<file path="src/rtl/core_pkg.sv">
// Shared definitions for the RV32I core front end.
//   XLEN / ILEN      : address and instruction widths
//   PC_INCR          : sequential fetch stride
//   DEFAULT_RESET_PC : default fetch address after reset
//   fetch_entry_t    : {instr, pc} pair carried from fetch to decode
package core_pkg;

    localparam int XLEN = 32;
    localparam int ILEN = 32;

    localparam logic [XLEN-1:0] PC_INCR          = 32'd4;
    localparam logic [XLEN-1:0] DEFAULT_RESET_PC = 32'h0000_0000;

    typedef struct packed {
        logic [ILEN-1:0] instr;
        logic [XLEN-1:0] pc;
    } fetch_entry_t;

endpackage

</file>
<file path="src/rtl/fetch_fifo.sv">
// Small synchronous FIFO of fetch entries sitting between instruction memory
// and decode.
//   clk, reset  : clock, synchronous active-high reset
//   push, data  : write an entry (taken when not full, or full with a pop)
//   pop         : remove the head entry (ignored when empty)
//   clear       : discard all entries; wins over push and pop
//   head        : current head entry (valid when !empty)
//   count       : number of stored entries, 0..DEPTH
//   empty, full : occupancy flags
module fetch_fifo
    import core_pkg::*;
#(
    parameter int DEPTH = 2
) (
    input  logic                       clk,
    input  logic                       reset,
    input  logic                       push,
    input  fetch_entry_t               push_data,
    input  logic                       pop,
    input  logic                       clear,
    output fetch_entry_t               head,
    output logic [$clog2(DEPTH):0]     count,
    output logic                       empty,
    output logic                       full
);

    localparam int AW = $clog2(DEPTH);
    localparam int CW = AW + 1;

    logic [AW-1:0] rd_ptr_reg;
    logic [AW-1:0] wr_ptr_reg;
    logic [CW-1:0] count_reg;
    logic          do_push;
    logic          do_pop;

    fetch_entry_t  slot_q [DEPTH];

    assign empty = (count_reg == '0);
    assign full  = (count_reg == CW'(DEPTH));
    assign count = count_reg;

    // A push into a full FIFO is fine when the head leaves in the same cycle.
    assign do_pop  = pop && !empty;
    assign do_push = push && (!full || do_pop);

    // Entries live in flops rather than RAM so that an entry written on one
    // edge is already the visible head in the following cycle.
    generate
        for (genvar gi = 0; gi < DEPTH; gi++) begin : g_slot
            fetch_entry_t slot_reg;

            always_ff @(posedge clk) begin
                if (do_push && !clear && !reset && (wr_ptr_reg == AW'(gi))) begin
                    slot_reg <= push_data;
                end
            end

            assign slot_q[gi] = slot_reg;
        end
    endgenerate

    assign head = slot_q[rd_ptr_reg];

    always_ff @(posedge clk) begin
        if (reset || clear) begin
            rd_ptr_reg <= '0;
            wr_ptr_reg <= '0;
            count_reg  <= '0;
        end else begin
            if (do_push) begin
                wr_ptr_reg <= wr_ptr_reg + AW'(1);
            end
            if (do_pop) begin
                rd_ptr_reg <= rd_ptr_reg + AW'(1);
            end
            count_reg <= count_reg + CW'(do_push) - CW'(do_pop);
        end
    end

    a_no_overflow: assert property (@(posedge clk) disable iff (reset)
        !(push && !clear && full && !pop));

endmodule

</file>
<file path="src/rtl/fetch_unit.sv">
// Instruction-fetch front end of the RV32I pipeline.
//   clk, reset          : clock, synchronous active-high reset
//   imem_req_*          : in-order fetch requests (valid/ready), addr == pc
//   imem_rsp_*          : in-order responses, always accepted
//   redirect_valid/_pc  : branch/jump redirect from EX, flushes fetch state
//   id_valid/_ready     : handshake towards decode
//   id_instr, id_pc     : head instruction and its PC
//   pc                  : current fetch PC
module fetch_unit
    import core_pkg::*;
#(
    parameter logic [XLEN-1:0] RESET_PC = DEFAULT_RESET_PC,
    parameter int              DEPTH    = 2
) (
    input  logic             clk,
    input  logic             reset,
    output logic             imem_req_valid,
    input  logic             imem_req_ready,
    output logic [XLEN-1:0]  imem_req_addr,
    input  logic             imem_rsp_valid,
    input  logic [ILEN-1:0]  imem_rsp_data,
    input  logic             redirect_valid,
    input  logic [XLEN-1:0]  redirect_pc,
    output logic             id_valid,
    input  logic             id_ready,
    output logic [ILEN-1:0]  id_instr,
    output logic [XLEN-1:0]  id_pc,
    output logic [XLEN-1:0]  pc
);

    localparam int CW = $clog2(DEPTH) + 1;
    localparam logic [CW:0] CREDIT_LIMIT = (CW+1)'(DEPTH);

    logic [XLEN-1:0] pc_reg, pc_next;
    logic [XLEN-1:0] rsp_pc_reg, rsp_pc_next;
    logic [CW-1:0]   outstanding_reg, outstanding_next;
    logic [CW-1:0]   drop_cnt_reg, drop_cnt_next;

    logic [CW-1:0]   fifo_count;
    logic            fifo_empty;
    logic            fifo_full;
    fetch_entry_t    fifo_head;
    fetch_entry_t    fifo_in;

    logic [CW:0]     credit_used;
    logic            req_fire;
    logic            rsp_keep;

    // Every request in flight and every buffered entry holds one credit, so a
    // returning response always finds a free FIFO slot.
    assign credit_used    = {1'b0, outstanding_reg} + {1'b0, fifo_count};
    assign imem_req_valid = !reset && !redirect_valid && (credit_used < CREDIT_LIMIT);
    assign req_fire       = imem_req_valid && imem_req_ready;

    // Responses belonging to fetches issued before a redirect are counted off
    // by drop_cnt; only younger responses are kept.
    assign rsp_keep = imem_rsp_valid && !redirect_valid && (drop_cnt_reg == '0);

    assign imem_req_addr = pc_reg;
    assign pc            = pc_reg;

    assign id_valid = !reset && !fifo_empty;
    assign id_instr = fifo_head.instr;
    assign id_pc    = fifo_head.pc;

    assign fifo_in = '{instr: imem_rsp_data, pc: rsp_pc_reg};

    always_comb begin
        pc_next          = pc_reg;
        rsp_pc_next      = rsp_pc_reg;
        outstanding_next = outstanding_reg;
        drop_cnt_next    = drop_cnt_reg;

        if (redirect_valid) begin
            pc_next          = redirect_pc;
            rsp_pc_next      = redirect_pc;
            outstanding_next = outstanding_reg - CW'(imem_rsp_valid);
            // Everything still in flight after this cycle is now stale.
            drop_cnt_next    = outstanding_next;
        end else begin
            if (req_fire) begin
                pc_next = pc_reg + PC_INCR;
            end
            if (rsp_keep) begin
                rsp_pc_next = rsp_pc_reg + PC_INCR;
            end
            outstanding_next = outstanding_reg + CW'(req_fire) - CW'(imem_rsp_valid);
            if (imem_rsp_valid && (drop_cnt_reg != '0)) begin
                drop_cnt_next = drop_cnt_reg - CW'(1);
            end
        end
    end

    always_ff @(posedge clk) begin
        if (reset) begin
            pc_reg          <= RESET_PC;
            rsp_pc_reg      <= RESET_PC;
            outstanding_reg <= '0;
            drop_cnt_reg    <= '0;
        end else begin
            pc_reg          <= pc_next;
            rsp_pc_reg      <= rsp_pc_next;
            outstanding_reg <= outstanding_next;
            drop_cnt_reg    <= drop_cnt_next;
        end
    end

    fetch_fifo #(
        .DEPTH (DEPTH)
    ) u_fifo (
        .clk       (clk),
        .reset     (reset),
        .push      (rsp_keep),
        .push_data (fifo_in),
        .pop       (id_ready),
        .clear     (redirect_valid),
        .head      (fifo_head),
        .count     (fifo_count),
        .empty     (fifo_empty),
        .full      (fifo_full)
    );

    a_outstanding_max: assert property (@(posedge clk) disable iff (reset)
        outstanding_reg <= CW'(DEPTH));

    a_drop_within_outstanding: assert property (@(posedge clk) disable iff (reset)
        drop_cnt_reg <= outstanding_reg);

    a_rsp_has_request: assert property (@(posedge clk) disable iff (reset)
        imem_rsp_valid |-> (outstanding_reg != '0));

    a_full_blocks_request: assert property (@(posedge clk) disable iff (reset)
        fifo_full |-> !imem_req_valid);

    a_addr_stable: assert property (@(posedge clk) disable iff (reset)
        (imem_req_valid && !imem_req_ready) |=> (imem_req_addr == $past(imem_req_addr)));

endmodule

</file>
<file path="config.mk">
export PLATFORM = ihp-sg13g2
export DESIGN_NAME = fetch_unit
export DESIGN_NICKNAME = d
export VERILOG_FILES = /design/src/rtl/core_pkg.sv /design/src/rtl/fetch_fifo.sv /design/src/rtl/fetch_unit.sv
export SDC_FILE = /design/constraint.sdc
export NUM_CORES = 1
export LEC_CHECK = 0
export ABC_AREA = 1
export CORE_ASPECT_RATIO = 1.5
export CORE_MARGIN = 20
export CORE_UTILIZATION = 23
export CTS_BUF_LIST = sg13g2_buf_8 sg13g2_buf_16
export CTS_CLUSTER_DIAMETER = 150
export DETAILED_ROUTE_END_ITERATION = 10
export DONT_BUFFER_PORTS = 1
export PLACE_DENSITY = 0.36
export SYNTH_ARGS = -nofsm -noshare
export SYNTH_HDL_FRONTEND = slang
export SYNTH_SLANG_ARGS = --single-unit
export TNS_END_PERCENT = 100
</file>
<file path="constraint.sdc">
create_clock -name clk -period 3.4 [get_ports clk]
set_clock_uncertainty 0.1 [all_clocks]
set_input_delay 0.68 -clock clk [delete_from_list [all_inputs] [get_ports clk]]
set_output_delay 0.68 -clock clk [all_outputs]
set_load 0.02 [all_outputs]
</file>
<file path="ihp-sg13g2_excerpts/config.mk">
# Some lines of ihp-sg13g2/config.mk
# The design's config.mk overrides what is set with ?=.
export DONT_USE_CELLS += \
sg13g2_lgcp_1 \
sg13g2_sighold \
sg13g2_slgcp_1 \
sg13g2_dfrbp_2
export MIN_ROUTING_LAYER    ?= Metal2
export MAX_ROUTING_LAYER    ?= Metal5
</file>
<file path="ihp-sg13g2_excerpts/tech.lef">
# Some lines of ihp-sg13g2/lef/sg13g2_tech.lef
LAYER Metal2
  TYPE ROUTING ;
  DIRECTION VERTICAL ;
  PITCH 0.48 ;
  WIDTH 0.20 ;
END Metal2
LAYER Metal3
  TYPE ROUTING ;
  DIRECTION HORIZONTAL ;
  PITCH 0.42 ;
  WIDTH 0.20 ;
END Metal3
LAYER Metal4
  TYPE ROUTING ;
  DIRECTION VERTICAL ;
  PITCH 0.48 ;
  WIDTH 0.20 ;
END Metal4
LAYER Metal5
  TYPE ROUTING ;
  DIRECTION HORIZONTAL ;
  PITCH 0.42 ;
  WIDTH 0.20 ;
END Metal5
# Some lines of ihp-sg13g2/lef/sg13g2_stdcell.lef
SITE CoreSite
  CLASS CORE ;
  SIZE 0.48 BY 3.78 ;
END CoreSite
</file>
<file path="ihp-sg13g2_excerpts/setRC.tcl">
# Some lines of ihp-sg13g2/setRC.tcl
# Resistance in kohm and capacitance in pF, per um of wire. Final timing uses extracted values instead.
set_layer_rc -layer Metal2 -resistance 2.53519E-03 -capacitance 1.69121E-04
set_layer_rc -layer Metal3 -resistance 1.54329E-03 -capacitance 1.82832E-04
set_layer_rc -layer Metal4 -resistance 6.31424E-04 -capacitance 1.66454E-04
set_layer_rc -layer Metal5 -resistance 6.84051E-04 -capacitance 8.57431E-05
set_wire_rc -signal -resistance 2.07259E-03 -capacitance 1.73072E-04
set_wire_rc -clock -resistance 2.48603E-03 -capacitance 1.44812E-04
</file>
<file path="ihp-sg13g2_excerpts/cells.lib">
/* Excerpt of the cell library that the flow read, with its values unchanged. Cells: for some kinds
   of gate, the type with the most total area after synthesis of the first run. It also covers part
   of the worst setup path after layout of the first run. Delay tables are given for some arcs of
   that path, cut to the rows and columns near its slews and loads. Everything else is left out. */
/* ihp-sg13g2/lib/sg13g2_stdcell_typ_1p20V_25C.lib */
library (sg13g2_stdcell_typ_1p20V_25C) {
  delay_model : table_lookup;
  capacitive_load_unit (1,pf);
  leakage_power_unit : "1pW";
  time_unit : "1ns";
  voltage_unit : "1V";
  nom_temperature : 25;
  nom_voltage : 1.2;
  operating_conditions (sg13g2_stdcell_typ_1p20V_25C) {
    process : 1;
    temperature : 25;
    voltage : 1.2;
  }
  lu_table_template (TIMING_DELAY_7x7ds1) {
    variable_1 : input_net_transition;
    variable_2 : total_output_net_capacitance;
  }
  cell (sg13g2_a21oi_1) {
    area : 9.072;
    pin (Y) {
      direction : "output";
      function : "!((A1*A2)+B1)";
      timing () {
        related_pin : "A1";
        timing_sense : negative_unate;
        timing_type : combinational;
        cell_fall (TIMING_DELAY_7x7ds1) {
          index_1 ("0.0186, 0.0966, 0.174");
          index_2 ("0.001, 0.0234");
          values ( \
            "0.0394872, 0.134277", \
            "0.0686326, 0.176287", \
            "0.0868663, 0.213236" \
          );
        }
      }
    }
    pin (A1) {
      direction : "input";
      capacitance : 0.00301392;
      rise_capacitance : 0.00298592;
      fall_capacitance : 0.00304192;
    }
    pin (A2) {
      direction : "input";
      capacitance : 0.00304949;
      rise_capacitance : 0.00309582;
      fall_capacitance : 0.00300316;
    }
    pin (B1) {
      direction : "input";
      capacitance : 0.00287829;
      rise_capacitance : 0.0029488;
      fall_capacitance : 0.00280779;
    }
  }
  cell (sg13g2_dfrbpq_1) {
    area : 48.9888;
    cell_leakage_power : 510.516;
    pin (Q) {
      direction : "output";
      function : "IQ";
      timing () {
        related_pin : "CLK";
        timing_sense : non_unate;
        timing_type : rising_edge;
        cell_rise (TIMING_DELAY_7x7ds1) {
          index_1 ("0.0186, 0.0966");
          index_2 ("0.001, 0.0234");
          values ( \
            "0.156312, 0.221556", \
            "0.193883, 0.259702" \
          );
        }
      }
    }
    pin (CLK) {
      direction : "input";
      capacitance : 0.00276968;
      rise_capacitance : 0.00296935;
      fall_capacitance : 0.00253673;
    }
    pin (D) {
      direction : "input";
      capacitance : 0.00141962;
      rise_capacitance : 0.00140953;
      fall_capacitance : 0.00142972;
    }
    pin (RESET_B) {
      direction : "input";
      capacitance : 0.00508666;
      rise_capacitance : 0.00509659;
      fall_capacitance : 0.00507838;
    }
    ff (IQ,IQN) {
      clear : "RESET_B'";
      clocked_on : "CLK";
      next_state : "D";
    }
  }
  cell (sg13g2_nand2_1) {
    area : 7.2576;
    cell_leakage_power : 81.2456;
    pin (Y) {
      direction : "output";
      function : "!(A*B)";
    }
    pin (A) {
      direction : "input";
      capacitance : 0.00288593;
      rise_capacitance : 0.00292764;
      fall_capacitance : 0.00284422;
    }
    pin (B) {
      direction : "input";
      capacitance : 0.00297812;
      rise_capacitance : 0.00309603;
      fall_capacitance : 0.0028602;
    }
  }
  cell (sg13g2_nand2b_1) {
    area : 9.072;
    pin (Y) {
      direction : "output";
      function : "!(!A_N*B)";
      timing () {
        related_pin : "A_N";
        timing_sense : positive_unate;
        timing_type : combinational;
        cell_fall (TIMING_DELAY_7x7ds1) {
          index_1 ("0.0966, 0.174, 0.3294");
          index_2 ("0.001, 0.0234, 0.039");
          values ( \
            "0.0948581, 0.191487, 0.25572", \
            "0.11484, 0.211766, 0.276001", \
            "0.142651, 0.240671, 0.305152" \
          );
        }
      }
    }
    pin (A_N) {
      direction : "input";
      capacitance : 0.00224218;
      rise_capacitance : 0.0022721;
      fall_capacitance : 0.00221226;
    }
    pin (B) {
      direction : "input";
      capacitance : 0.00302537;
      rise_capacitance : 0.00314371;
      fall_capacitance : 0.00290704;
    }
  }
  cell (sg13g2_nand3_1) {
    area : 9.072;
    pin (Y) {
      direction : "output";
      function : "!(A*B*C)";
      timing () {
        related_pin : "A";
        timing_sense : negative_unate;
        timing_type : combinational;
        cell_fall (TIMING_DELAY_7x7ds1) {
          index_1 ("0.174, 0.3294, 0.6408");
          index_2 ("0.001, 0.0234");
          values ( \
            "0.0856332, 0.252329", \
            "0.108146, 0.311207", \
            "0.140848, 0.401689" \
          );
        }
      }
      timing () {
        related_pin : "C";
        timing_sense : negative_unate;
        timing_type : combinational;
        cell_fall (TIMING_DELAY_7x7ds1) {
          index_1 ("0.0186, 0.0966");
          index_2 ("0.001, 0.0234");
          values ( \
            "0.0571511, 0.192513", \
            "0.0828929, 0.223763" \
          );
        }
      }
    }
    pin (A) {
      direction : "input";
      capacitance : 0.00287977;
      rise_capacitance : 0.00291574;
      fall_capacitance : 0.0028438;
    }
    pin (B) {
      direction : "input";
      capacitance : 0.00300949;
      rise_capacitance : 0.00311491;
      fall_capacitance : 0.00290407;
    }
    pin (C) {
      direction : "input";
      capacitance : 0.00297917;
      rise_capacitance : 0.00310025;
      fall_capacitance : 0.00285809;
    }
  }
  cell (sg13g2_nand4_1) {
    area : 10.8864;
    pin (Y) {
      direction : "output";
      function : "!(A*B*C*D)";
      timing () {
        related_pin : "A";
        timing_sense : negative_unate;
        timing_type : combinational;
        cell_fall (TIMING_DELAY_7x7ds1) {
          index_1 ("0.0966, 0.174, 0.3294");
          index_2 ("0.001, 0.0234");
          values ( \
            "0.0832838, 0.269501", \
            "0.101703, 0.302745", \
            "0.128065, 0.362824" \
          );
        }
      }
    }
    pin (A) {
      direction : "input";
      capacitance : 0.00287103;
      rise_capacitance : 0.00290247;
      fall_capacitance : 0.00283958;
    }
    pin (B) {
      direction : "input";
      capacitance : 0.00301034;
      rise_capacitance : 0.00310698;
      fall_capacitance : 0.00291369;
    }
    pin (C) {
      direction : "input";
      capacitance : 0.00302907;
      rise_capacitance : 0.00313842;
      fall_capacitance : 0.00291972;
    }
    pin (D) {
      direction : "input";
      capacitance : 0.00299934;
      rise_capacitance : 0.00312127;
      fall_capacitance : 0.00287742;
    }
  }
  cell (sg13g2_nor3_2) {
    area : 16.3296;
    pin (Y) {
      direction : "output";
      function : "!(A+B+C)";
      timing () {
        related_pin : "C";
        timing_sense : negative_unate;
        timing_type : combinational;
        cell_rise (TIMING_DELAY_7x7ds1) {
          index_1 ("0.0966, 0.174, 0.3294, 0.6408");
          index_2 ("0.001, 0.0468");
          values ( \
            "0.0695274, 0.282839", \
            "0.0837911, 0.313448", \
            "0.103388, 0.372808", \
            "0.131708, 0.469908" \
          );
        }
      }
    }
    pin (A) {
      direction : "input";
      capacitance : 0.00575969;
      rise_capacitance : 0.00569391;
      fall_capacitance : 0.00582547;
    }
    pin (B) {
      direction : "input";
      capacitance : 0.0057518;
      rise_capacitance : 0.00575015;
      fall_capacitance : 0.00575344;
    }
    pin (C) {
      direction : "input";
      capacitance : 0.00557185;
      rise_capacitance : 0.00574315;
      fall_capacitance : 0.00540054;
    }
  }
  cell (sg13g2_o21ai_1) {
    area : 9.072;
    cell_leakage_power : 126.64;
    pin (Y) {
      direction : "output";
      function : "!((A1+A2)*B1)";
    }
    pin (A1) {
      direction : "input";
      capacitance : 0.00337155;
      rise_capacitance : 0.00346418;
      fall_capacitance : 0.00327892;
    }
    pin (A2) {
      direction : "input";
      capacitance : 0.0033406;
      rise_capacitance : 0.00352754;
      fall_capacitance : 0.00315366;
    }
    pin (B1) {
      direction : "input";
      capacitance : 0.00320963;
      rise_capacitance : 0.00329962;
      fall_capacitance : 0.00311964;
    }
  }
}
</file>
== The excerpt's cells in the synthesized netlist of the first run ==
{| class="wikitable"
|+ Instances and area
! library cell !! count !! area (sq um)
|-
| dfrbpq_1 || 198 || 9699.8
|-
| nand2_1 || 193 || 1400.7
|-
| o21ai_1 || 149 || 1351.7
|-
| a21oi_1 || 90 || 816.5
|-
| nand3_1 || 51 || 462.7
|-
| nand4_1 || 11 || 119.8
|-
| nor3_2 || 7 || 114.3
|-
| nand2b_1 || 11 || 99.8
|-
| types not in the excerpt (18) || 383 || 3565.6
|-
| all cells || 1093 || 17630.9
|}

== Worst setup path after layout of the first run, arc by arc ==
With extracted wires. A load is pins plus wire; the timer also models wire resistance, so a delay can differ from the table's value at that load.

* Path type: reg-to-reg
* Launch clock arrival: 0.2856 ns

{| class="wikitable"
|+ Arc by arc
! library cell !! pins !! edges !! wire delay to the input (ns) !! input slew (ns) !! fanout !! load capacitance (pF) !! arc delay (ns) !! arrival at the output (ns)
|-
| dfrbpq_1 || CLK -> Q || rise -> rise || 0.0000 || 0.0229 || 4 || 0.0210 || 0.2165 || 0.5021
|-
| nand3_1 || C -> Y || rise -> fall || 0.0002 || 0.0923 || 2 || 0.0137 || 0.1611 || 0.6634
|-
| nor3_1 || C -> Y || fall -> rise || 0.0002 || 0.1362 || 3 || 0.0150 || 0.2208 || 0.8845
|-
| nand4_1 || A -> Y || rise -> fall || 0.0002 || 0.2256 || 3 || 0.0122 || 0.2164 || 1.1011
|-
| nor3_1 || C -> Y || fall -> rise || 0.0001 || 0.1877 || 3 || 0.0144 || 0.2309 || 1.3322
|-
| nand4_1 || A -> Y || rise -> fall || 0.0002 || 0.2251 || 2 || 0.0103 || 0.1988 || 1.5311
|-
| nor3_1 || C -> Y || fall -> rise || 0.0001 || 0.1692 || 3 || 0.0158 || 0.2394 || 1.7707
|-
| nand4_1 || A -> Y || rise -> fall || 0.0002 || 0.2388 || 3 || 0.0161 || 0.2575 || 2.0284
|-
| nor3_2 || C -> Y || fall -> rise || 0.0002 || 0.2302 || 4 || 0.0187 || 0.1851 || 2.2137
|-
| nand4_1 || A -> Y || rise -> fall || 0.0003 || 0.1713 || 3 || 0.0185 || 0.2576 || 2.4716
|-
| nor3_2 || C -> Y || fall -> rise || 0.0004 || 0.2428 || 4 || 0.0218 || 0.2044 || 2.6763
|-
| nand3_1 || A -> Y || rise -> fall || 0.0004 || 0.1909 || 3 || 0.0106 || 0.1615 || 2.8381
|-
| nand2b_1 || A_N -> Y || fall -> fall || 0.0001 || 0.1314 || 1 || 0.0035 || 0.1147 || 2.9529
|-
| nand3_1 || A -> Y || fall -> rise || 0.0000 || 0.0407 || 1 || 0.0034 || 0.0399 || 2.9927
|-
| a21oi_1 || A1 -> Y || rise -> fall || 0.0000 || 0.0686 || 1 || 0.0027 || 0.0661 || 3.0588
|}

* Data arrival time: 3.0589 ns
* Data required time: 3.4698 ns
* Path slack: 0.4110 ns

==> run_results.csv, run 1 <==
group,metric,value,unit
setup_path,cp.required,3470,ps
global_routing,grt_usage,5.24,%
place,place.gp.congestion,0.507,
sta,setup_violations,0,
place,dpl.hpwl,30900,um
floorplanning,design.portCount,200,
layout,area_delta_synth_final,20.3,%
setup_path,cp_data_arrival_time,3060,ps
global_routing,grt_max_degree,66,
status,violations,"fanout limit",
place,dp_slack,413,ps
floorplanning,die_h,379,um
setup_path,path_buf_inv,0,
sta,period_minus_slack,2990,ps
sta,tns,0,ps
sta,finalHoldViolations,0,
power,switchingPower,1320,uW
global_routing,grt_pass1_vias,7950,
global_routing,gr-total-overflow,0,
min_path,hp-class,"reg2reg",
floorplanning,start_util,23.2,%
detailed_routing,drtPass1Iterations,4,
layout,drive_gt1_share,4.74,%
global_routing,antenna_found_initial,0,
setup_path,max_stage_delay,260,ps
clocking,numCtsBuffers,49,
floorplanning,nWellTaps,0,
detailed_routing,post_drt_via_cell_ratio,5.61,
sta,finalCritPeriodShare,87.9,%
clocking,hold_buffers,0,
synth,synthTopCellsByArea,"dfrbpq_1 55%, nand2_1 7.9%, o21ai_1 7.7%",
power,clkPwrFrac,41.5,%
floorplanning,core.rowCount,89,
sta,fmax,335,MHz
setup_path,slowest_stage,"nand4_1",
detailed_routing,drt_iter0_markers,271,
synth,synth_top_cell_by_area,"dfrbpq_1",
clocking,cts_setup_buffers,0,
clocking,cts-root-buf,"buf_16",
clocking,cts.path.max_buffers,3,
detailed_routing,ant_nets,0,
synth,yosysWarnings,1,
power,power_density,335,mW/mm^2
clocking,path_clk_slew,20,ps
power,leakage,3.51,uW
sta,maxSlewHeadroom,84.7,%
synth,synth_most_common_cell,"dfrbpq_1",
floorplanning,dieArea,0.101,mm^2
synth,synth_area,0.0176,mm^2
detailed_routing,routedWlPerCell,29.9,um
synth,synth-main-ff-cell,"dfrbpq_1",
setup_path,cp_common_cell,"nand4_1",
synth,synthCells,1093,
clocking,cts.sinks,198,
status,status,"finished, violations left",
power,power_switching_share,18.6,%
synth,avgSynthCellArea,16.1,um^2
global_routing,grt_pass1_wl,58500,um
detailed_routing,num_vias,7461,
setup_path,path_delay_family,"simple AND/OR/NAND/NOR gates",
sta,worst_slack,411,ps
power,ir_worst_vdd,0.00293,V
synth,ys_seq_area_share,55.0,%
setup_path,path_class,"reg2reg",
synth,synthTopCellsByCount,"198 x dfrbpq_1, 193 x nand2_1, 149 x o21ai_1",
synth,synthDominantCellAreaShare,55.0,%
clocking,tritoncts,"built",
detailed_routing,drt_wl_total,39700,um
synth,ys_seq_elements,198,
power,finalPower,7120,uW
sta,fanout_violations,1,
layout,final_nets,1396,
floorplanning,die_w,266,um
flow_run,max_cap_viol_count,0,
setup_path,path_cells,"nand3_1 > nor3_1 > nand4_1 > nor3_1 > nand4_1 > nor3_1 > nand4_1 > nor3_2 > nand4_1 > nor3_2 > nand3_1 > nand2b_1 > nand3_1 > a21oi_1",
synth,synth_cell_types,26,
power,power_frac_comb,7.3,%
clocking,htreeDepth,5,
detailed_routing,drc,0,
sta,maxSlewViolCount,0,
setup_path,ff2ff_setup_slack,410,ps
setup_path,start_kind,"flip-flop",
clocking,clk_latency,290,ps
floorplanning,core,0.0759,mm^2
setup_path,endpoint_kind,"flip-flop",
power,p_int,5790,uW
setup_path,cp_max_fo,4,
sta,worst_pin_slew,383,ps
clocking,cts_resized,0,
place,port_buffers,0,
power,p_seq_share,51.2,%
layout,largest_reg_flops,128,
layout,antennaDiodeCount,0,
sta,rsz0062_at_grt,"false",
[cells by family after synthesis]
family                 Yosys count  synth area share (%)
AO/OA/AOI/OAI                  283                  15.1
XOR/XNOR                         8                 0.659
buffers and inverters          215                  7.66
flip-flops                     198                  55.0
multiplexers                    64                  6.59
other                            1                0.0412
AND/OR/NAND/NOR                324                  14.9
[worst reg2reg max path, stage delays in order (launching register included)]
cell,delay (ps)
dfrbpq_1,220
nand3_1,160
nor3_1,220
nand4_1,220
nor3_1,230
nand4_1,200
nor3_1,240
nand4_1,260
nor3_2,190
nand4_1,260
nor3_2,200
nand3_1,160
nand2b_1,110
nand3_1,40
a21oi_1,70
[final cells by class]
| cell class | count | area (um^2) |
|---|---|---|
| Inverter | 120 | 653 |
| Timing Repair Buffer | 80 | 593 |
| Clock buffer | 49 | 2220 |
| Sequential cell | 198 | 9700 |
| Multi-Input combinational cell | 679 | 6580 |
| Tie cell | 198 | 1440 |
| Clock inverter | 6 | 32.7 |
| Fill cell | 5138 | 54700 |
[placed cells by master (no fill, tap or decap)]
cell type  netlist  layout
a21o_1           1       1
a21oi_1         90      90
a221oi_1         4       4
a22oi_1         39      39
and2_1           3       3
buf_1           94      76
buf_16           0      49
buf_2            0       3
buf_4            1       1
dfrbpq_1       198     198
inv_1          120     126
mux2_1          64      64
nand2_1        193     193
nand2_2          2       2
nand2b_1        11      11
nand3_1         51      51
nand3b_1         3       3
nand4_1         11      11
nor2_1          24      24
nor2_2           1       1
nor2b_1          3       3
nor3_1          14      14
nor3_2           7       7
nor4_1           1       1
o21ai_1        149     149
tiehi            1     198
xnor2_1          6       6
xor2_1           2       2
[power by group through the flow]
stage | clock network, uW | registers [uW] | logic (uW)
5_1_grt | 3120 | 3670 | 602
4_1_cts | 3020 | 3650 | 543
2_1_floorplan | 0 | 3620 | 439
3_3_place_gp | 0 | 3670 | 539
3_5_place_dp | 0 | 3670 | 540
6_report | 2950 | 3640 | 522
[per-layer routing]
layer / vias up / wire length (um) / part of all wire [%] / track usage (%)
Metal1: 4081 / - / - / -
Metal4: 0 / 256 / 0.64 / 0.0296
Metal5: - / 0 / 0 / 0
Metal3: 49 / 19700 / 50 / 9.25
Metal2: 3331 / 19800 / 50 / 11.9
[per-stage QoR]
stage	std cells	utilization [%]	hold WS, ps	instance area (um^2)
detailed placement	1275	25.0	181	19000
finish	1330	28.0	183	21200
floorplan	1290	-	168	19100
global route	1330	28.0	195	21200
global placement	1275	25.0	178	19000
CTS	1330	28.0	188	21200
[final timing paths]
path | from | to | cells past startpoint
worst max-delay path | rsp_pc_reg[4] | rsp_pc_reg[29] | 14
worst min-delay path | u_fifo.g_slot[1].slot_reg[24] | u_fifo.g_slot[1].slot_reg[24] | 2
worst min register to register | u_fifo.g_slot[1].slot_reg[24] | u_fifo.g_slot[1].slot_reg[24] | 2
worst max register to register | rsp_pc_reg[4] | rsp_pc_reg[29] | 14
Power figures use the tool's default switching activity.
==> run 2, diff against run 1 <==
--- a/config.mk
+++ b/config.mk
@@ -6,14 +6,16 @@
 export NUM_CORES = 1
 export LEC_CHECK = 0
 export ABC_AREA = 1
+export CELL_PAD_IN_SITES_DETAIL_PLACEMENT = 1
+export CELL_PAD_IN_SITES_GLOBAL_PLACEMENT = 1
 export CORE_ASPECT_RATIO = 1.5
 export CORE_MARGIN = 20
-export CORE_UTILIZATION = 23
+export CORE_UTILIZATION = 34
 export CTS_BUF_LIST = sg13g2_buf_8 sg13g2_buf_16
 export CTS_CLUSTER_DIAMETER = 150
 export DETAILED_ROUTE_END_ITERATION = 10
 export DONT_BUFFER_PORTS = 1
-export PLACE_DENSITY = 0.36
+export PLACE_DENSITY = 0.59
 export SYNTH_ARGS = -nofsm -noshare
 export SYNTH_HDL_FRONTEND = slang
 export SYNTH_SLANG_ARGS = --single-unit
==> run 2 against run 1 <==
Against the previous run:
- the run still ends with fanout limit unresolved
- fmax up 0.73%
- sequential share of layout area up 1.4 points
- critical path depth unchanged
- sequential cell count unchanged
- core utilization up 12 points
- worst hold slack better by 3.2 ps
- non-clock buffer count up 4
- routed wire length down 5.9%
- die area down 29%
- cell area down 3.0%
- cell count up 0.30%
- largest cell class unchanged
==> run_results.csv, run 2 (synthesized netlist as in run 1, its figures left out) <==
group,metric,value,unit
sta,finalHoldViolations,0,
power,switchingPower,1190,uW
clocking,numCtsBuffers,49,
layout,area_delta_synth_final,16.7,%
place,dp_slack,413,ps
floorplanning,start_util,34.4,%
floorplanning,core,0.0513,mm^2
layout,final_nets,1400,
setup_path,cp_max_fo,4,
clocking,path_clk_slew,30,ps
sta,rsz0062_at_grt,"false",
min_path,hp-class,"reg2reg",
status,violations,"fanout limit",
sta,tns,0,ps
power,p_int,5100,uW
layout,final_cells,1334,
power,p_seq_share,57.9,%
clocking,clk_latency,380,ps
global_routing,gr-total-overflow,0,
sta,worst_pin_slew,546,ps
setup_path,path_class,"reg2reg",
setup_path,cp_common_cell,"nand4_1",
detailed_routing,drc,0,
global_routing,grt_pass1_wl,57200,um
setup_path,cp.required,3560,ps
detailed_routing,post_drt_via_cell_ratio,5.68,
place,dpl.hpwl,28900,um
detailed_routing,drtPass1Iterations,6,
sta,setup_violations,0,
floorplanning,die_h,319,um
setup_path,path_buf_inv,0,
flow_run,max_cap_viol_count,0,
sta,finalCritPeriodShare,87.3,%
power,clkPwrFrac,33.9,%
sta,maxSlewViolCount,0,
clocking,tritoncts,"built",
layout,antennaDiodeCount,0,
setup_path,cp_data_arrival_time,3130,ps
clocking,cts-root-buf,"buf_8",
setup_path,path_cells,"nand3_1 > nor3_1 > nand4_1 > nor3_1 > nand4_1 > nor3_1 > nand4_1 > nor3_2 > nand4_1 > nor3_2 > nand3_1 > nand2b_1 > nand3_1 > a21oi_1",
clocking,cts_resized,0,
place,dp.cells,1276,
power,power_switching_share,18.9,%
floorplanning,design.portCount,200,
setup_path,path_delay_family,"simple AND/OR/NAND/NOR gates",
layout,final_cell_mix,"198 x dfrbpq_1, 198 x tiehi, 193 x nand2_1, 149 x o21ai_1, 126 x inv_1",
power,ir_worst_vdd,0.00252,V
detailed_routing,ant_nets,0,
sta,maxSlewHeadroom,78.2,%
clocking,cts.path.max_buffers,3,
global_routing,grt_usage,6.96,%
power,leakage,1.90,uW
place,port_buffers,0,
sta,fanout_violations,1,
sta,period_minus_slack,2970,ps
floorplanning,nWellTaps,0,
detailed_routing,drt_iter0_markers,204,
global_routing,grt_max_degree,66,
floorplanning,die_w,226,um
power,power_density,305,mW/mm^2
floorplanning,dieArea,0.0721,mm^2
global_routing,grt_pass1_vias,8218,
detailed_routing,routedWlPerCell,28.0,um
setup_path,start_kind,"flip-flop",
layout,largest_reg_flops,128,
setup_path,endpoint_kind,"flip-flop",
place,place.gp.congestion,0.521,
detailed_routing,num_vias,7576,
clocking,htreeDepth,5,
sta,worst_slack,433,ps
layout,drive_gt1_share,5.70,%
power,power_frac_comb,8.2,%
global_routing,antenna_found_initial,0,
status,status,"finished, violations left",
detailed_routing,drt_wl_total,37400,um
clocking,cts.sinks,198,
sta,fmax,337,MHz
setup_path,slowest_stage,"nor3_1",
setup_path,max_stage_delay,250,ps
floorplanning,core.rowCount,73,
run 2: cell types whose count changed in the layout (fill, tap and decap cells not counted), sizes merged:
cell,before,now
buf,129,133
run 2: area by class of cell:
cell class | instances | area (um^2)
flip-flops and latches | 198 | 9700
inverters | 120 | 653
repair buffers | 84 | 682
tie cells | 198 | 1440
multi-input cells | 679 | 6580
clock buffers | 49 | 1500
fillers | 3596 | 30700
clock inverters | 6 | 32.7
run 2: layer usage:
layer   vias up  global-route usage (%)  wire [um]
Metal4        0                  0.0241        369
Metal5        -                       0          0
Metal2     3446                    16.6      19400
Metal3       52                    11.7      17700
Metal1     4078                       -          -
run 2: path summary, 6_finish.rpt:
check	start	end	slack, ps	cells past startpoint
hold reg to reg	u_fifo.g_slot[0].slot_reg[23]	u_fifo.g_slot[0].slot_reg[23]	190	2
setup reg to reg	rsp_pc_reg[4]	rsp_pc_reg[29]	430	14
hold / removal	u_fifo.g_slot[0].slot_reg[23]	u_fifo.g_slot[0].slot_reg[23]	190	2
setup / recovery	rsp_pc_reg[4]	rsp_pc_reg[29]	430	14
run 2: worst reg2reg max path, stage delays in order (launching register included):
cell and delay (ps):
dfrbpq_1 210, nand3_1 140, nor3_1 210, nand4_1 230
nor3_1 250, nand4_1 230, nor3_1 220, nand4_1 260
nor3_2 170, nand4_1 220, nor3_2 210, nand3_1 170
nand2b_1 120, nand3_1 40, a21oi_1 70
run 2: power groups by stage:
stage | clock network (uW) | logic, uW | registers [uW]
after global placement | 0 | 522 | 3670
after CTS | 2180 | 533 | 3640
after floorplan | 0 | 439 | 3620
after global routing | 2280 | 591 | 3660
final | 2130 | 519 | 3640
after detailed placement | 0 | 531 | 3670
run 2: stage by stage:
stage | hold WS (ps) | total power (uW) | area, um^2 | util [%]
4_1_cts | 190 | 6360 | 20600 | 40.1
6_report | 186 | 6290 | 20600 | 40.2
5_1_grt | 200 | 6530 | 20600 | 40.2
2_1_floorplan | 168 | 4060 | 19100 | -
3_5_place_dp | 181 | 4200 | 19000 | 37.1
3_3_place_gp | 177 | 4190 | 19000 | 37.1
run 2: repair_timing:
| action | CTS | global route |
|---|---|---|
| hold buffers | 0 | 0 |
| hold endpoints to repair | 0 | 0 |
| setup buffers | 0 | 3 |
| setup endpoints to repair | 0 | 1 |
==> run 3, diff against run 2 <==
--- a/config.mk
+++ b/config.mk
@@ -15,8 +15,9 @@
 export CTS_CLUSTER_DIAMETER = 150
 export DETAILED_ROUTE_END_ITERATION = 10
 export DONT_BUFFER_PORTS = 1
-export PLACE_DENSITY = 0.59
+export PLACE_DENSITY = 0.58
 export SYNTH_ARGS = -nofsm -noshare
 export SYNTH_HDL_FRONTEND = slang
+export SYNTH_HIERARCHICAL = 1
 export SYNTH_SLANG_ARGS = --single-unit
 export TNS_END_PERCENT = 100
==> run 3 against run 2 <==
Against the previous run:
- the flow still finishes with violations (fanout limit)
- count of clock-buffer cells in the layout did not move
- global-route usage fell by 0.51 points
- critical path depth rose by 4
- combinational power rose by 7.3%
- worst hold slack got worse by 1.1 ps
- core utilization fell by 0.34 points
- worst setup slack got worse by 82 ps
- largest power group unchanged
==> run_results.csv, run 3 <==
group,metric,value,unit
sta,fmax,328,MHz
synth,synth_top_cell_by_area,"dfrbpq_1",
synth,synth-main-ff-cell,"dfrbpq_1",
power,power_density,331,mW/mm^2
sta,rsz0062_at_grt,"false",
clocking,cts.path.max_buffers,3,
clocking,tritoncts,"built",
setup_path,path_class,"reg2reg",
power,ir_worst_vdd,0.00348,V
min_path,min-delay-start,"u_fifo/g_slot[1].slot_reg[22]",
synth,synthDominantCellAreaShare,51.8,%
layout,finish.utilization,39.8,%
synth,synth-simple-area-share,15.3,%
synth,synthTopCellsByArea,"dfrbpq_1 52%, o21ai_1 7.4%, mux2_1 6.2%",
detailed_routing,drc,0,
global_routing,gr-total-overflow,0,
floorplanning,die_w,232,um
detailed_routing,num_vias,7521,
synth,ys_seq_area_share,51.8,%
floorplanning,nWellTaps,0,
clocking,numCtsBuffers,49,
place,place.gp.congestion,0.514,
synth,synth_cell_types,35,
clocking,path_clk_slew,20,ps
setup_path,start_kind,"flip-flop",
layout,final_cell_mix,"198 x dfrbpq_1, 198 x tiehi, 152 x o21ai_1, 137 x nand2_1, 136 x inv_1",
sta,worst_pin_slew,397,ps
clocking,htreeDepth,5,
global_routing,grt_usage,6.45,%
setup_path,cp.required,3470,ps
layout,nFillCells,3789,
synth,synth_area,0.0187,mm^2
detailed_routing,drtPass1Iterations,4,
layout,final_nets,1417,
sta,maxSlewViolCount,0,
floorplanning,core.rowCount,75,
sta,finalHoldViolations,0,
detailed_routing,drt_wl_total,37000,um
detailed_routing,ant_nets,0,
clocking,cts.sinks,198,
setup_path,critPathLaunch,"rsp_pc_reg[2]",
synth,synthCells,1118,
floorplanning,die_h,328,um
sta,worst_slack,351,ps
global_routing,grt_max_degree,70,
sta,setup_violations,0,
status,violations,"fanout limit",
global_routing,antenna_found_initial,0,
sta,tns,0,ps
flow_run,max_cap_viol_count,0,
synth,synth_comb_area_leader,"simple AND/OR/NAND/NOR gates",
clocking,cts-root-buf,"buf_16",
min_path,hp-class,"reg2reg",
synth,yosysWarnings,4,
setup_path,r2r_start,"rsp_pc_reg[2]",
sta,finalCritPeriodShare,89.7,%
detailed_routing,post_drt_via_cell_ratio,5.57,
layout,antennaDiodeCount,0,
clocking,clk_latency,290,ps
layout,area_delta_synth_final,15.4,%
detailed_routing,routedWlPerCell,27.4,um
clocking,cts_setup_buffers,0,
global_routing,grt_pass1_wl,56200,um
power,finalPower,7150,uW
floorplanning,dieArea,0.0759,mm^2
place,port_buffers,0,
floorplanning,start_util,34.5,%
place,dpl.hpwl,28500,um
setup_path,endpoint_kind,"flip-flop",
setup_path,cp_max_fo,7,
global_routing,grt_pass1_vias,8026,
layout,drive_gt1_share,9.55,%
floorplanning,design.portCount,200,
sta,period_minus_slack,3050,ps
detailed_routing,drt_iter0_markers,177,
synth,synth_most_common_cell,"dfrbpq_1",
sta,fanout_violations,1,
synth,synth_xor_area_share,0.930,%
layout,largest_reg_flops,128,
synth,synth.mux.area_fraction,6.20,%
synth,synthTopCellsByCount,"198 x dfrbpq_1, 152 x o21ai_1, 137 x nand2_1",
synth,avgSynthCellArea,16.8,um^2
sta,maxSlewHeadroom,84.2,%
place,dp_slack,302,ps
status,status,"finished, violations left",
synth,ys_seq_elements,198,
setup_path,cp_data_arrival_time,3120,ps
clocking,cts_resized,0,
power,leakage,2.04,uW
clocking,hold_buffers,0,
synth,synth_compound_area_share,14.3,%
floorplanning,core,0.0543,mm^2
==> run 3: cell count changes after synthesis, moves of 4 or more <==
cell / previous run / this run
nor2_2: 1 / 5
nand2_1: 193 / 137
nand2b_1: 11 / 19
inv_1: 120 / 130
buf_8: 0 / 9
nand4_1: 11 / 7
buf_16: 0 / 11
nand2_2: 2 / 54
buf_4: 1 / 15
nor3_1: 14 / 5
buf_1: 94 / 59
a21oi_1: 90 / 84
buf_2: 0 / 5
==> run 3: final cells by class <==
type | instances | area (um^2) | area share (%)
multi-input combinational | 686 | 6890 | 31.9
timing repair buffer | 81 | 608 | 2.81
clock inverter | 6 | 32.7 | 0.151
clock buffer | 49 | 2220 | 10.3
sequential | 198 | 9700 | 44.9
inverter | 133 | 733 | 3.39
tie | 198 | 1440 | 6.65
==> run 3: layer usage <==
| metal | vias to the layer above | track usage, % | wire length (um) |
|---|---|---|---|
| Metal1 | 4100 | - | - |
| Metal2 | 3382 | 16.1 | 20200 |
| Metal5 | - | 0 | 0 |
| Metal3 | 39 | 10.3 | 16600 |
| Metal4 | 0 | 0.00573 | 146 |
==> run 3: kinds of logic after synthesis <==
| group | Yosys count |
|---|---|
| other cells | 2 |
| compound gates | 284 |
| flops | 198 |
| mux | 64 |
| buf+inv | 232 |
| simple gates | 326 |
| xor+xnor | 12 |
==> run 3: final timing paths <==
kind                                                 endpoint  slack, ps  cells past startpoint
worst min-delay path            u_fifo/g_slot[1].slot_reg[22]        180                      2
worst max register to register                 rsp_pc_reg[30]        350                     18
worst min register to register  u_fifo/g_slot[1].slot_reg[22]        180                      2
worst max-delay path                           rsp_pc_reg[30]        350                     18
==> run 3: worst max-delay path, stage by stage, from the launching register on <==
cell and delay [ps]:
dfrbpq_1 220, nand2_2 90, nor2b_2 90, nand2_2 70, nor2b_2 90, nand3_1 160
nor2b_2 100, nand2_2 80, nor2_2 110, nand4_1 240, nor3_2 210, nand4_1 220
nor3_2 200, nand4_1 290, nor3_2 260, nand3_1 170, nand2b_2 50, nand3_1 90
a21oi_2 80
==> run 3: where the power goes <==
group	switching (uW)	internal, uW
Combinational	350	207
Sequential	141	3520
Clock	838	2090
==> run 3: per-stage QoR <==
| step | std cells | hold slack, ps | cell area [um^2] |
|---|---|---|---|
| after floorplan | 1314 | 166 | 20200 |
| after CTS | 1348 | 188 | 21600 |
| final | 1351 | 185 | 21600 |
| after global placement | 1293 | 177 | 19300 |
| after detailed placement | 1293 | 181 | 19300 |
| after global routing | 1351 | 196 | 21600 |
